File: config.mk
export PLATFORM = asap7
export DESIGN_NAME = median_frame_ctrl
export DESIGN_NICKNAME = d
export VERILOG_FILES = /design/src/rtl/median_frame_ctrl.sv
export SDC_FILE = /design/constraint.sdc
export NUM_CORES = 1
export LEC_CHECK = 0
export ABC_CLOCK_PERIOD_IN_PS = 570
export BUFFER_PORTS_ARGS = -buffer_cell BUFx2_ASAP7_75t_R
export CORE_MARGIN = 2
export CORE_UTILIZATION = 64
export CORNER = BC
export DETAILED_ROUTE_END_ITERATION = 8
export GPL_TIMING_DRIVEN = 1
export PLACE_DENSITY = 0.87
export SLEW_MARGIN = 10
export SYNTH_ARGS = -nofsm -noshare
export SYNTH_HDL_FRONTEND = slang
export SYNTH_SLANG_ARGS = --single-unit
File: constraint.sdc
# times in ps, capacitances in fF
create_clock -name clk -period 570 [get_ports clk]
set_input_delay 85.5 -clock clk [delete_from_list [all_inputs] [get_ports clk]]
set_output_delay 85.5 -clock clk [all_outputs]
set_load 1 [all_outputs]
File: src/rtl/median_frame_ctrl.sv
`default_nettype none
// ============================================================================
// Module      : median_frame_ctrl
// Description : Frame sequencer for the 3x3 median path. Holds the xy counter
//               back until the line buffers are primed, flushes the pipeline
//               with pad beats at frame end, flags border pixels and reports
//               frame completion.
// Revision    : 1.0 - initial release
// ============================================================================
module median_frame_ctrl #(
    parameter int imwidth  = 640,
    parameter int imheight = 480,
    parameter int x_bit    = 10,
    parameter int y_bit    = 10,
    parameter int LAT      = 641,
    parameter int LAT_BIT  = 11,
    parameter int PIX_BIT  = 19
) (
    input  logic             clk,
    input  logic             rst,
    input  logic             sof_in,
    input  logic             datavalid_in,
    input  logic [x_bit-1:0] x,
    input  logic [y_bit-1:0] y,
    output logic             lat_end,
    output logic             dv_out,
    output logic             pad_sel,
    output logic             border,
    output logic             busy,
    output logic             frame_done,
    output logic             err_sof
);

    typedef enum logic [1:0] {
        S_IDLE  = 2'd0,
        S_FILL  = 2'd1,
        S_RUN   = 2'd2,
        S_FLUSH = 2'd3
    } state_t;

    localparam logic [PIX_BIT-1:0] C_PIX_LAST = PIX_BIT'(imwidth * imheight - 1);
    localparam logic [LAT_BIT-1:0] C_LAT_LAST = LAT_BIT'(LAT - 1);
    localparam logic [x_bit-1:0]   C_X_LAST   = x_bit'(imwidth - 1);
    localparam logic [y_bit-1:0]   C_Y_LAST   = y_bit'(imheight - 1);
    // With a one-beat latency the first pixel already primes the window.
    localparam state_t             C_START_ST = (LAT == 1) ? S_RUN : S_FILL;

    state_t             state_q, state_d;
    logic [LAT_BIT-1:0] fill_cnt_q, fill_cnt_d;
    logic [LAT_BIT-1:0] flush_cnt_q, flush_cnt_d;
    logic [PIX_BIT-1:0] pix_cnt_q, pix_cnt_d;
    logic               frame_done_q, frame_done_d;
    logic               err_sof_q, err_sof_d;
    logic               w_start;

    assign w_start = sof_in & datavalid_in;

    // Status outputs decode straight from the state register.
    assign lat_end    = (state_q == S_RUN) | (state_q == S_FLUSH);
    assign pad_sel    = (state_q == S_FLUSH);
    assign dv_out     = ((state_q == S_RUN) & datavalid_in) | (state_q == S_FLUSH);
    assign busy       = (state_q != S_IDLE);
    assign border     = dv_out & ((x == '0) | (x == C_X_LAST) |
                                  (y == '0) | (y == C_Y_LAST));
    assign frame_done = frame_done_q;
    assign err_sof    = err_sof_q;

    // State register and counters; async active-low reset returns to IDLE.
    always_ff @(posedge clk or negedge rst) begin
        if (!rst) begin
            state_q      <= S_IDLE;
            fill_cnt_q   <= '0;
            flush_cnt_q  <= '0;
            pix_cnt_q    <= '0;
            frame_done_q <= 1'b0;
            err_sof_q    <= 1'b0;
        end else begin
            state_q      <= state_d;
            fill_cnt_q   <= fill_cnt_d;
            flush_cnt_q  <= flush_cnt_d;
            pix_cnt_q    <= pix_cnt_d;
            frame_done_q <= frame_done_d;
            err_sof_q    <= err_sof_d;
        end
    end

    // Next-state logic: priming, pixel run, pad flush and mid-frame restarts.
    always_comb begin
        state_d      = state_q;
        fill_cnt_d   = fill_cnt_q;
        flush_cnt_d  = flush_cnt_q;
        pix_cnt_d    = pix_cnt_q;
        frame_done_d = 1'b0;
        err_sof_d    = err_sof_q;

        if (w_start) begin
            // A start beat is always pixel 1 of a fresh frame; mid-frame it
            // abandons the current frame without a done pulse.
            if (state_q != S_IDLE) begin
                err_sof_d = 1'b1;
            end
            state_d     = C_START_ST;
            fill_cnt_d  = LAT_BIT'(1);
            pix_cnt_d   = PIX_BIT'(1);
            flush_cnt_d = '0;
        end else begin
            case (state_q)
                S_FILL: begin
                    if (datavalid_in) begin
                        fill_cnt_d = fill_cnt_q + LAT_BIT'(1);
                        pix_cnt_d  = pix_cnt_q + PIX_BIT'(1);
                        if (fill_cnt_q == C_LAT_LAST) begin
                            state_d = S_RUN;
                        end
                    end
                end
                S_RUN: begin
                    if (datavalid_in) begin
                        pix_cnt_d = pix_cnt_q + PIX_BIT'(1);
                        if (pix_cnt_q == C_PIX_LAST) begin
                            state_d     = S_FLUSH;
                            flush_cnt_d = '0;
                        end
                    end
                end
                S_FLUSH: begin
                    // One pad beat per cycle; input beats are dropped.
                    flush_cnt_d = flush_cnt_q + LAT_BIT'(1);
                    if (flush_cnt_q == C_LAT_LAST) begin
                        state_d      = S_IDLE;
                        frame_done_d = 1'b1;
                    end
                end
                default: begin
                    state_d = state_q;
                end
            endcase
        end
    end

endmodule
`default_nettype wire
* Word level (Yosys, flattened, before mapping)
Index checks and enable logic that the tools add are counted.
Operators by class: add/subtract/negate cells 3, multipliers 0, divide/modulo/power cells 0, magnitude comparators 0, equal/unequal tests 13, shift-type cells 0, muxes and demuxes 20, bitwise logic cells 8, reduce and logical (&&, ||, !) cells 14
Operators by type and width (count):
- $mux W11 | 6
- $mux W19 | 3
- $add A11 B1 Y11 const B | 2
- $eq A11 B10 Y1 const B | 2
- $pmux W11 S2 | 1
- $logic_not A10 Y1 | 2
- $add A19 B1 Y19 const B | 1
- $eq A19 B19 Y1 const B | 1
- $mux W2 | 6
- $eq A10 B10 Y1 const B | 1
- $eq A10 B9 Y1 const B | 1
- $ne A3 B3 Y1 const B | 3
- $reduce_bool A2 Y1 | 4
- $pmux W2 S3 | 1
- $reduce_and A2 Y1 | 3
- $reduce_and A6 Y1 | 1
- $or A1 B1 Y1 | 5
- $eq A2 B2 Y1 const B | 2
- $reduce_bool A4 Y1 | 1
- $and A1 B1 Y1 | 3
- $mux W1 | 3
- $ne A3 B1 Y1 const B | 1
- $ne A3 B2 Y1 const B | 1
- $reduce_and A3 Y1 | 1
- other kinds (3) | 3
Storage, ports and cells: bits in registers 45, bits in latches 0, RAM bits 0, bits in read-only memories 0, input port bits 24, output and inout bits 7, logic and storage cells 64, memories 0

* Longest topological paths before layout
Gate-level depths: netlist of run 1.
depth in word-level cells 5, mapped depth 7, mapped depth without buffers 5

* Worst setup path after synthesis of run 1
No wires, ideal clock.
path type input port to flip-flop, from in datavalid_in, to reg pix_cnt_q[8], setup time 5.9 ps, arrival time 259.3 ps, data required time 564.1 ps, setup slack 304.7 ps, cell stages on the path 7, path buffers 2, path through BUFx2 INVx2 OR5x1 BUFx3 OR4x1 OR4x1 OA211x2
On the way: longest elaborated chain between the ends 3, elaborated cells on any way between the ends 5, those cells by class 1 x mux; 1 x bitwise; 3 x reduce/logical
Ends and longest elaborated chain:
- start, declared | line 22 | input logic datavalid_in,
- $and A1 B1 Y1 | line 56 | assign w_start = sof_in & datavalid_in;
- $reduce_bool A2 Y1 (no line)
- $reduce_and A2 Y1 (no line)
- end signal, assigned | line 81 | pix_cnt_q <= pix_cnt_d;
- end, declared | line 51 | logic [PIX_BIT-1:0] pix_cnt_q, pix_cnt_d;
Parallel ways exist; a longest one is shown, timed or not. A chain may end at the register's enable or synchronous reset.

* Final worst setup path of run 1
from in y[0], to out border
On the way: longest elaborated chain between the ends 4, elaborated cells on any way between the ends 5, those cells by class 1 x eq/ne; 3 x bitwise; 1 x reduce/logical
Ends and longest elaborated chain:
- start, declared | line 24 | input logic [y_bit-1:0] y,
- $logic_not A10 Y1 | line 64 | (y == '0) | (y == C_Y_LAST));
- $or A1 B1 Y1 | line 63 | assign border = dv_out & ((x == '0) | (x == C_X_LAST) |
- $or A1 B1 Y1 (*) | line 64
- $and A1 B1 Y1 (*) | line 63
- end, declared | line 28 | output logic border,
Every way passes the cells marked *; elsewhere a longest branch is shown, timed or not.

==> metrics.yaml, run 1 <==
crit_path_max_fanout: 2
use_m2_pct: 15.7
wl_m2_um: 271
regArea_um2: 17.1
fp.dieH_um: 11.8
crit_type: "in2out"
grt_max_degree: 46
peakVddDrop_mv: 2.32
ioPinCount: 31
m3WireLength_um: 345
grt_pass1_wl_mm: 1.20
syn_area_um2: 39.4
num_antenna_cells: 0
syn_inst: 270
hold_class: "reg2reg"
instances_no_fill: 393
core_um2: 58.8
arrival_ps: 190
cts_made_buffers: 5
maxCapViolCount: 0
ant_nets: 0
worstSetupEndpointType: "output pin"
clock_skew_ps: 4.58
yosysWarningCount: 1
clk_pin_slew_ps: 30
firstDrtPassIters: 3
dr_wl_m4_um: 93
layout.nets: 360
clock_sinks: 45
p_leak_uw: 0.0198
hpwl_um: 531
gp_congestion: 0.593
clockBufferDepth: 2
synth.distinct_cells: 35
final_hold_viol_count: 0
rrSetupSlack_ps: 308
crit_required_ps: 485
slew_headroom_pct: 46.1
cts_tree: "done"
grt_use_total_pct: 6.39
finalCritPeriodShare_pct: 48.3
busiest_layer: "M2"
drt_iter0_markers: 89
portBuffers: 30
placed_area_um2: 43.9
clkLatencyLatePin_ps: 41
fin_util_pct: 75.9
num_vias: 2855
cts_hold_buf: 0
dieWidth_um: 11.8
slew_viol_final: 0
fin_tns_setup_ps: 0
finalSetupViolCount: 0
drive_above_1_share_pct: 24.9
start_kind: "primary input"
fmax_mhz: 3630
wirelength_um: 718
grt_remaining_overflow: 0
viasPerCell: 7.26
power_density_nw_per_um2: 6630
min_period_ps: 275
post_cts_resized: 0
die_area_um2: 140
synth_seq_area_share_pct: 43.3
htree_levels: 2
initial_core_util_pct: 67.0
dp_cells: 385
status: "completed"
worst_pin_slew_ps: 173
stdcell_area_um2: 44.6
grt_pass1_vias: 2548
multi_input_area_um2: 20.3
areaGrowthSynthToFinish_pct: 13.3
postCtsSetupBuffers: 0
use_m3_pct: 12.4
drc: 0
rows: 28
avgSynthCellArea_um2: 0.146
fill_cells: 332
root_buffer: "BUFx2"
wire_per_inst_um: 1.83
use_m4_pct: 1.79
ys_ff_latch: 45
rsz0062_at_grt: "false"
timing.hold.ws_ps: 47.1
-- through the flow --
stage	total power, uW	setup WS [ps]
2_1_floorplan	223	305
3_3_place_gp	234	264
3_5_place_dp	235	261
4_1_cts	295	294
5_1_grt	306	291
6_report	296	295
-- path summary, 6_finish.rpt --
path / depth (start not counted) / to / from
worst max-delay path: 7 / border / y[0]
worst min-delay path: 2 / err_sof / err_sof
worst max register to register: 5 / pix_cnt_q[8] / state_q[0]
worst min register to register: 2 / err_sof / err_sof
max in group asynchronous: 1 / fill_cnt_q[10] / rst
min in group asynchronous: 1 / pix_cnt_q[15] / rst
-- metal layers --
layer	part of all wire, %	vias up
M1	-	1068
M2	38	1570
M3	48	204
M4	13	13
M5	1.1	0
M6	0	0
M7	0	-
-- state kept, by name, summed over array words and instances (netlist names) --
name	cells
err_sof	1
state_q	2
fill_cnt_q	11
flush_cnt_q	11
pix_cnt_q	19
frame_done	1
-- cell usage after synthesis --
| cell type | instances | share of area (%) |
|---|---|---|
| INVx2 | 1 | 0.15 |
| AOI22x1 | 1 | 0.37 |
| AO31x2 | 1 | 0.59 |
| DFFASRHQNx1 | 45 | 43 |
| NOR2x1 | 10 | 2.2 |
| OA21x2 | 13 | 3.4 |
| INVx1 | 17 | 1.9 |
| AOI211x1 | 1 | 0.44 |
| XNOR2x1 | 1 | 0.44 |
| AO22x1 | 6 | 2.0 |
| OR4x1 | 16 | 4.1 |
| AOI221x1 | 2 | 1.0 |
| XOR2x2 | 8 | 3.3 |
| BUFx6f | 1 | 0.37 |
| OR3x1 | 24 | 5.3 |
| NAND2x1 | 18 | 4.0 |
| OR5x1 | 8 | 2.4 |
| OA31x2 | 1 | 0.56 |
| BUFx3 | 3 | 0.67 |
| BUFx2 | 11 | 2.0 |
| AND2x2 | 11 | 2.4 |
| AND3x1 | 17 | 3.8 |
| AOI21x1 | 2 | 0.59 |
| NOR3x1 | 1 | 0.41 |
| AND4x1 | 9 | 2.3 |
| OAI22x1 | 1 | 0.37 |
| AND5x1 | 3 | 0.89 |
| TIEHIx1 | 1 | 0.11 |
| XNOR2x2 | 3 | 1.2 |
| OAI21x1 | 16 | 4.7 |
| OA211x2 | 4 | 1.2 |
| OA33x2 | 1 | 0.37 |
| OR2x2 | 3 | 0.67 |
| AO32x1 | 1 | 0.30 |
| AO21x1 | 9 | 2.0 |
-- final cells by class --
cell class | count | share of cell area (%)
multi-input combinational | 191 | 45.4
sequential | 45 | 38.2
timing repair buffer | 30 | 4.90
tie | 45 | 4.41
tap | 56 | 3.66
inverter | 18 | 1.80
clock buffer | 6 | 1.21
clock inverter | 2 | 0.360
-- power by group --
group          total, uW  internal [uW]  switching (uW)
combinational        107           54.3            52.3
sequential           127           96.1            30.7
clock               62.1           22.1            40.0
total                296            172             123
-- worst max-delay path, stage by stage --
cell	delay, ps
BUFx2	11
AND4x1	24
NAND2x1	7
OA21x2	12
OA33x2	28
NOR2x1	7
BUFx2	14
-- placed cells by master (no fill, tap or decap), types with 2 or more instances in the layout --
| cell | n |
|---|---|
| DFFASRHQNx1 | 45 |
| TIEHIx1 | 45 |
| BUFx2 | 35 |
| OR3x1 | 24 |
| NAND2x1 | 18 |
| INVx1 | 17 |
| AND3x1 | 17 |
| OR4x1 | 16 |
| OAI21x1 | 16 |
| OA21x2 | 13 |
| AND2x2 | 11 |
| NOR2x1 | 10 |
| AO21x1 | 9 |
| AND4x1 | 9 |
| XOR2x2 | 8 |
| OR5x1 | 8 |
| AO22x1 | 6 |
| OA211x2 | 4 |
| AND5x1 | 3 |
| OR2x2 | 3 |
| XNOR2x2 | 3 |
| AOI221x1 | 2 |
| AOI21x1 | 2 |
-- kinds of logic after synthesis --
family	Yosys count	share of synthesized area, %
simple gates	120	28.6
compound gates	59	17.9
flops	45	43.3
buf+inv	33	5.11
xor+xnor	12	4.93
other cells	1	0.111
(Power assumes the default switching activity.)
==> run 2: changes to the inputs <==
--- a/config.mk
+++ b/config.mk
@@ -5,14 +5,14 @@
 export SDC_FILE = /design/constraint.sdc
 export NUM_CORES = 1
 export LEC_CHECK = 0
-export ABC_CLOCK_PERIOD_IN_PS = 570
+export ABC_CLOCK_PERIOD_IN_PS = 240
 export BUFFER_PORTS_ARGS = -buffer_cell BUFx2_ASAP7_75t_R
 export CORE_MARGIN = 2
-export CORE_UTILIZATION = 64
+export CORE_UTILIZATION = 54
 export CORNER = BC
 export DETAILED_ROUTE_END_ITERATION = 8
 export GPL_TIMING_DRIVEN = 1
-export PLACE_DENSITY = 0.87
+export PLACE_DENSITY = 0.79
 export SLEW_MARGIN = 10
 export SYNTH_ARGS = -nofsm -noshare
 export SYNTH_HDL_FRONTEND = slang
==> constraint.sdc (replaced) <==
# times in ps, capacitances in fF
create_clock -name clk -period 240 [get_ports clk]
set_input_delay 36 -clock clk [delete_from_list [all_inputs] [get_ports clk]]
set_output_delay 36 -clock clk [all_outputs]
set_load 1 [all_outputs]
==> run 2 against run 1 <==
- wire length up 5.0%
- die area grew 12%
- hold slack lost 30 ps
- critical endpoint is now flush_cnt_q[7]
- largest cell class unchanged
==> metrics.yaml, run 2 (same netlist as run 1, synthesis figures left out) <==
ioPinCount: 31  # unchanged
layout.nets: 378  # was 360
postCtsSetupBuffers: 0  # unchanged
start_kind: "flop"  # was primary input
wirelength_um: 754  # was 718 um
crit_required_ps: 278  # was 485 ps
crit_path_max_fanout: 11  # was 2
fill_cells: 397  # was 332
rsz0062_at_grt: "false"  # unchanged
drc: 0  # unchanged
worst_pin_slew_ps: 154  # was 173 ps
num_antenna_cells: 0  # unchanged
hpwl_um: 566  # was 531 um
cts_hold_buf: 0  # unchanged
areaGrowthSynthToFinish_pct: 17.5  # was 13.3%
rrSetupSlack_ps: 13  # was 308 ps
timing.hold.ws_ps: 17.5  # was 47.1 ps
slew_headroom_pct: 51.8  # was 46.1%
largest_register_ffs: 19  # unchanged
status: "completed"  # unchanged
clock_sinks: 45  # unchanged
power_uw: 728  # was 296 uW
critPathSlowestCell: "OR5x1"  # was OA33x2
root_buffer: "BUFx2"  # unchanged
crit_family: "simple AND/OR/NAND/NOR gates"  # was compound AO/OA/AOI/OAI gates
drt_iter0_markers: 94  # was 89
wl_m2_um: 322  # was 271 um
dieWidth_um: 12.5  # was 11.8 um
m3WireLength_um: 363  # was 345 um
cts_tree: "done"  # unchanged
critical_path_buf_inv_count: 0  # was 2
peakVddDrop_mv: 4.30  # was 2.32 mV
worstSetupEndpointType: "flop"  # was output pin
post_cts_resized: 0  # unchanged
clock_skew_ps: 4.00  # was 4.58 ps
ant_nets: 0  # unchanged
dr_wl_m4_um: 57  # was 93 um
slew_viol_final: 0  # unchanged
maxCapViolCount: 0  # unchanged
path_common_cell: "OR5x1"  # was BUFx2
final_hold_viol_count: 0  # unchanged
cp_cell_sequence: "OR5x1 -> OR5x1 -> OR5x1 -> AO22x1 -> AO32x1"  # was BUFx2 -> AND4x1 -> NAND2x1 -> OA21x2 -> OA33x2 -> NOR2x1 -> BUFx2
finalCritPeriodShare_pct: 94.5
grt_pass1_wl_mm: 1.23  # was 1.20 mm
grt_pass1_vias: 2569  # was 2548
die_area_um2: 157  # was 140 um2
grt_max_degree: 46  # unchanged
firstDrtPassIters: 2  # was 3
rows: 31  # was 28
num_vias: 2841  # was 2855
clkLatencyLatePin_ps: 41  # about the same
portBuffers: 30  # unchanged
wire_per_inst_um: 1.81  # was 1.83 um
top_register: "pix_cnt_q"  # unchanged
fmax_mhz: 4410
most-common-layout-cells: "45 x DFFASRHQNx1, 45 x TIEHIx1, 36 x BUFx2"  # was 45 x DFFASRHQNx1, 45 x TIEHIx1, 35 x BUFx2
max_stage_delay_ps: 54  # was 28 ps
grt_use_total_pct: 6.00  # was 6.39%
clk_pin_slew_ps: 29  # was 30 ps
core_um2: 71.0  # was 58.8 um2
power_density_nw_per_um2: 15700  # was 6630 nW/um2
p_leak_uw: 0.0219  # was 0.0198 uW
crit_type: "reg2reg"  # was in2out
cts_made_buffers: 5  # unchanged
viasPerCell: 6.83  # was 7.26
gp_congestion: 0.554  # was 0.593
initial_core_util_pct: 55.5  # was 67.0%
fp.dieH_um: 12.5  # was 11.8 um
htree_levels: 2  # unchanged
fin_tns_setup_ps: 0  # unchanged
min_period_ps: 227
hold_class: "in2async"  # was reg2reg
grt_remaining_overflow: 0  # unchanged
finalSetupViolCount: 0  # unchanged
clockBufferDepth: 2  # unchanged
drive_above_1_share_pct: 28.5  # was 24.9%
top_regs: "pix_cnt_q x19, fill_cnt_q x11, flush_cnt_q x11"  # unchanged
arrival_ps: 265  # was 190 ps
==> run 2: cell types whose count changed in the layout (fill, tap and decap cells not counted) <==
| cell | delta |
|---|---|
| INVx3 | -1 |
| BUFx2 | +1 |
| INVx4 | -1 |
| BUFx3 | +18 |
==> run 2: worst paths after layout <==
path / start / endpoint / cells past startpoint
max: pix_cnt_q[7] / flush_cnt_q[7] / 5
max in group asynchronous: rst / fill_cnt_q[3] / 1
min in group clk: sof_in / pix_cnt_q[12] / 3
min reg2reg: err_sof / err_sof / 2
min: rst / pix_cnt_q[15] / 1
max reg2reg: pix_cnt_q[7] / flush_cnt_q[7] / 5
==> run 2: cell type report <==
cell class / count / area, um2 / share of cell area, %
Multi-Input combinational cell: 191 / 20.3 / 43.8
Sequential cell: 45 / 17.1 / 36.9
Timing Repair Buffer: 48 / 3.76 / 8.13
Tie cell: 45 / 1.97 / 4.25
Tap cell: 62 / 1.81 / 3.91
Inverter: 18 / 0.802 / 1.73
Clock buffer: 7 / 0.612 / 1.32
==> run 2: metal layers <==
metal	GRT usage, %	up-vias	share of wire, %
M7	0	-	0
M6	0	0	0
M5	1.20	0	1.5
M4	1.63	9	7.6
M3	11.9	125	48
M2	14.4	1604	43
M1	-	1103	-
==> run 2: metrics by stage <==
| step | util (%) | setup slack (ps) | instances | cell area, um2 |
|---|---|---|---|---|
| 3_5_place_dp | 64.3 | 19.7 | 409 | 45.7 |
| 2_1_floorplan | - | 17.7 | 314 | 41.3 |
| 6_report | 65.2 | 13.1 | 416 | 46.3 |
| 5_1_grt | 65.2 | 8.13 | 416 | 46.3 |
| 4_1_cts | 65.2 | 14.6 | 416 | 46.3 |
| 3_3_place_gp | 64.3 | 22.7 | 409 | 45.7 |
==> run 2: power by group <==
group          internal (uW)  switching, uW  total (uW)  leakage [uW]
sequential               228           31.3         259       0.00466
clock                   52.3           87.8         140      0.000413
combinational            153            175         329        0.0168
total                    434            295         728        0.0219
==> run 3: changes to the inputs <==
--- a/config.mk
+++ b/config.mk
@@ -7,7 +7,7 @@
 export LEC_CHECK = 0
 export ABC_CLOCK_PERIOD_IN_PS = 240
 export BUFFER_PORTS_ARGS = -buffer_cell BUFx2_ASAP7_75t_R
-export CORE_MARGIN = 2
+export CORE_MARGIN = 0.75
 export CORE_UTILIZATION = 54
 export CORNER = BC
 export DETAILED_ROUTE_END_ITERATION = 8
==> run 3 against run 2 <==
- total power is 5.5% higher
- flip-flop and latch count unchanged
- combinational power shrank 1%
- non-clock buffer count decreased by 1
- cell area is 0.66% higher
- final cell count unchanged
- wire length shrank 8.6%
- sequential share of layout area fell by 0.24 points
- maximum frequency grew 0.53%
- worst setup slack better by 1.2 ps
==> metrics.yaml, run 3 (same netlist as run 1, synthesis figures left out) <==
status: "completed"  # unchanged
regArea_um2: 17.1  # unchanged
clock_skew_ps: 4.74  # was 4.00 ps
grt_remaining_overflow: 0  # unchanged
m3WireLength_um: 351  # was 363 um
wirelength_um: 689  # was 754 um
crit_family: "simple AND/OR/NAND/NOR gates"  # unchanged
finalCritPeriodShare_pct: 94.0  # was 94.5%
instances_no_fill: 416  # unchanged
timing.hold.ws_ps: 11.9  # was 17.5 ps
crit_required_ps: 278  # about the same
grt_use_total_pct: 8.88  # was 6.00%
htree_levels: 2  # unchanged
hold_class: "in2async"  # unchanged
multi_input_area_um2: 20.3  # unchanged
num_vias: 2868  # was 2841
ant_nets: 0  # unchanged
crit_start: "pix_cnt_q[7]"  # unchanged
core_um2: 71.4  # was 71.0 um2
clkLatencyLatePin_ps: 41  # about the same
postCtsSetupBuffers: 0  # unchanged
grt_pass1_wl_mm: 1.16  # was 1.23 mm
die_area_um2: 101  # was 157 um2
root_buffer: "BUFx2"  # unchanged
critPathSlowestCell: "OR5x1"  # unchanged
fmax_mhz: 4430  # was 4410 MHz
rsz0062_at_grt: "false"  # unchanged
fin_tns_setup_ps: 0  # unchanged
rows: 31  # unchanged
portBuffers: 30  # unchanged
drt_iter0_markers: 51  # was 94
pre_cts_slack_ps: 18.5  # was 19.7 ps
worstSetupEndpointType: "flop"  # unchanged
slew_viol_final: 0  # unchanged
cp_cell_sequence: "OR5x1 -> OR5x1 -> OR5x1 -> AO22x1 -> AO32x1"  # unchanged
cts_hold_buf: 0  # unchanged
power_density_nw_per_um2: 16500  # was 15700 nW/um2
peakVddDrop_mv: 4.66  # was 4.30 mV
cts_made_buffers: 5  # unchanged
rr_worst_depth: 5  # unchanged
wire_per_inst_um: 1.66  # was 1.81 um
top_regs: "pix_cnt_q x19, fill_cnt_q x11, flush_cnt_q x11"  # unchanged
crit_type: "reg2reg"  # unchanged
clockBufferDepth: 2  # unchanged
grt_max_degree: 46  # unchanged
finalSetupViolCount: 0  # unchanged
grt_pass1_vias: 2600  # was 2569
gp_congestion: 0.541  # was 0.554
drc: 0  # unchanged
r2r-start: "pix_cnt_q[7]"  # unchanged
dp_cells: 408  # was 409
hpwl_um: 513  # was 566 um
clk_pin_slew_ps: 29  # about the same
firstDrtPassIters: 3  # was 2
drive_above_1_share_pct: 28.5  # unchanged
cts_tree: "done"  # unchanged
num_antenna_cells: 0  # unchanged
cp.depth: 5  # unchanged
arrival_ps: 264  # was 265 ps
ioPinCount: 31  # unchanged
viasPerCell: 6.89  # was 6.83
initial_core_util_pct: 55.1  # was 55.5%
critical_path_buf_inv_count: 0  # unchanged
clock_sinks: 45  # unchanged
start_kind: "flop"  # unchanged
p_leak_uw: 0.0222  # was 0.0219 uW
fp.dieH_um: 10.0  # was 12.5 um
slew_headroom_pct: 52.5  # was 51.8%
dr_wl_m4_um: 81  # was 57 um
worst_pin_slew_ps: 152  # was 154 ps
dieWidth_um: 10.0  # was 12.5 um
fill_cells: 392  # was 397
post_cts_resized: 0  # unchanged
setup_ws_ps: 14.3  # was 13.1 ps
max_stage_delay_ps: 53  # was 54 ps
final_hold_viol_count: 0  # unchanged
r2r_end: "flush_cnt_q[7]"  # unchanged
rrSetupSlack_ps: 14  # was 13 ps
min_period_ps: 226  # was 227 ps
path_common_cell: "OR5x1"  # unchanged
crit_path_max_fanout: 11  # unchanged
top_register: "pix_cnt_q"  # unchanged
most-common-layout-cells: "45 x DFFASRHQNx1, 45 x TIEHIx1, 35 x BUFx2"  # was 45 x DFFASRHQNx1, 45 x TIEHIx1, 36 x BUFx2
maxCapViolCount: 0  # unchanged
largest_register_ffs: 19  # unchanged
layout.nets: 377  # was 378
wl_m2_um: 247  # was 322 um
power_uw: 768  # was 728 uW
areaGrowthSynthToFinish_pct: 18.3  # was 17.5%
==> run 3: layer usage <==
metal / global-route usage (%) / share of wire (%)
M7: 0 / 0
M3: 18.4 / 51
M2: 20.6 / 36
M6: 0 / 0
M4: 2.33 / 12
M5: 1.88 / 1.3
==> run 3: area by class of cell <==
type	instances	area share, %
multi-input cells	191	43.5
well taps	62	3.88
flip-flops and latches	45	36.6
inverters	18	1.72
clock buffers	8	2.04
tie cells	45	4.23
repair buffers	47	8.02
==> run 3: how the worst max path moves through the flow <==
stage / end / slack, ps
after floorplan: pix_cnt_q[8] / 18
after global placement: flush_cnt_q[7] / 23
after detailed placement: flush_cnt_q[7] / 18
final: flush_cnt_q[7] / 14
after CTS: flush_cnt_q[7] / 16
after global routing: flush_cnt_q[7] / 10
==> run 3: per-stage QoR <==
step / utilization [%] / cell area, um2
2_1_floorplan: - / 41.3
3_3_place_gp: 63.9 / 45.6
3_5_place_dp: 63.9 / 45.6
4_1_cts: 65.2 / 46.6
5_1_grt: 65.2 / 46.6
6_report: 65.2 / 46.6
==> run 3: power breakdown <==
part / internal, uW / leakage [uW] / total, uW / switching [uW]
sequential: 228 / 0.00466 / 260 / 31.8
clock: 94.0 / 0.000750 / 184 / 89.6
combinational: 153 / 0.0168 / 325 / 172
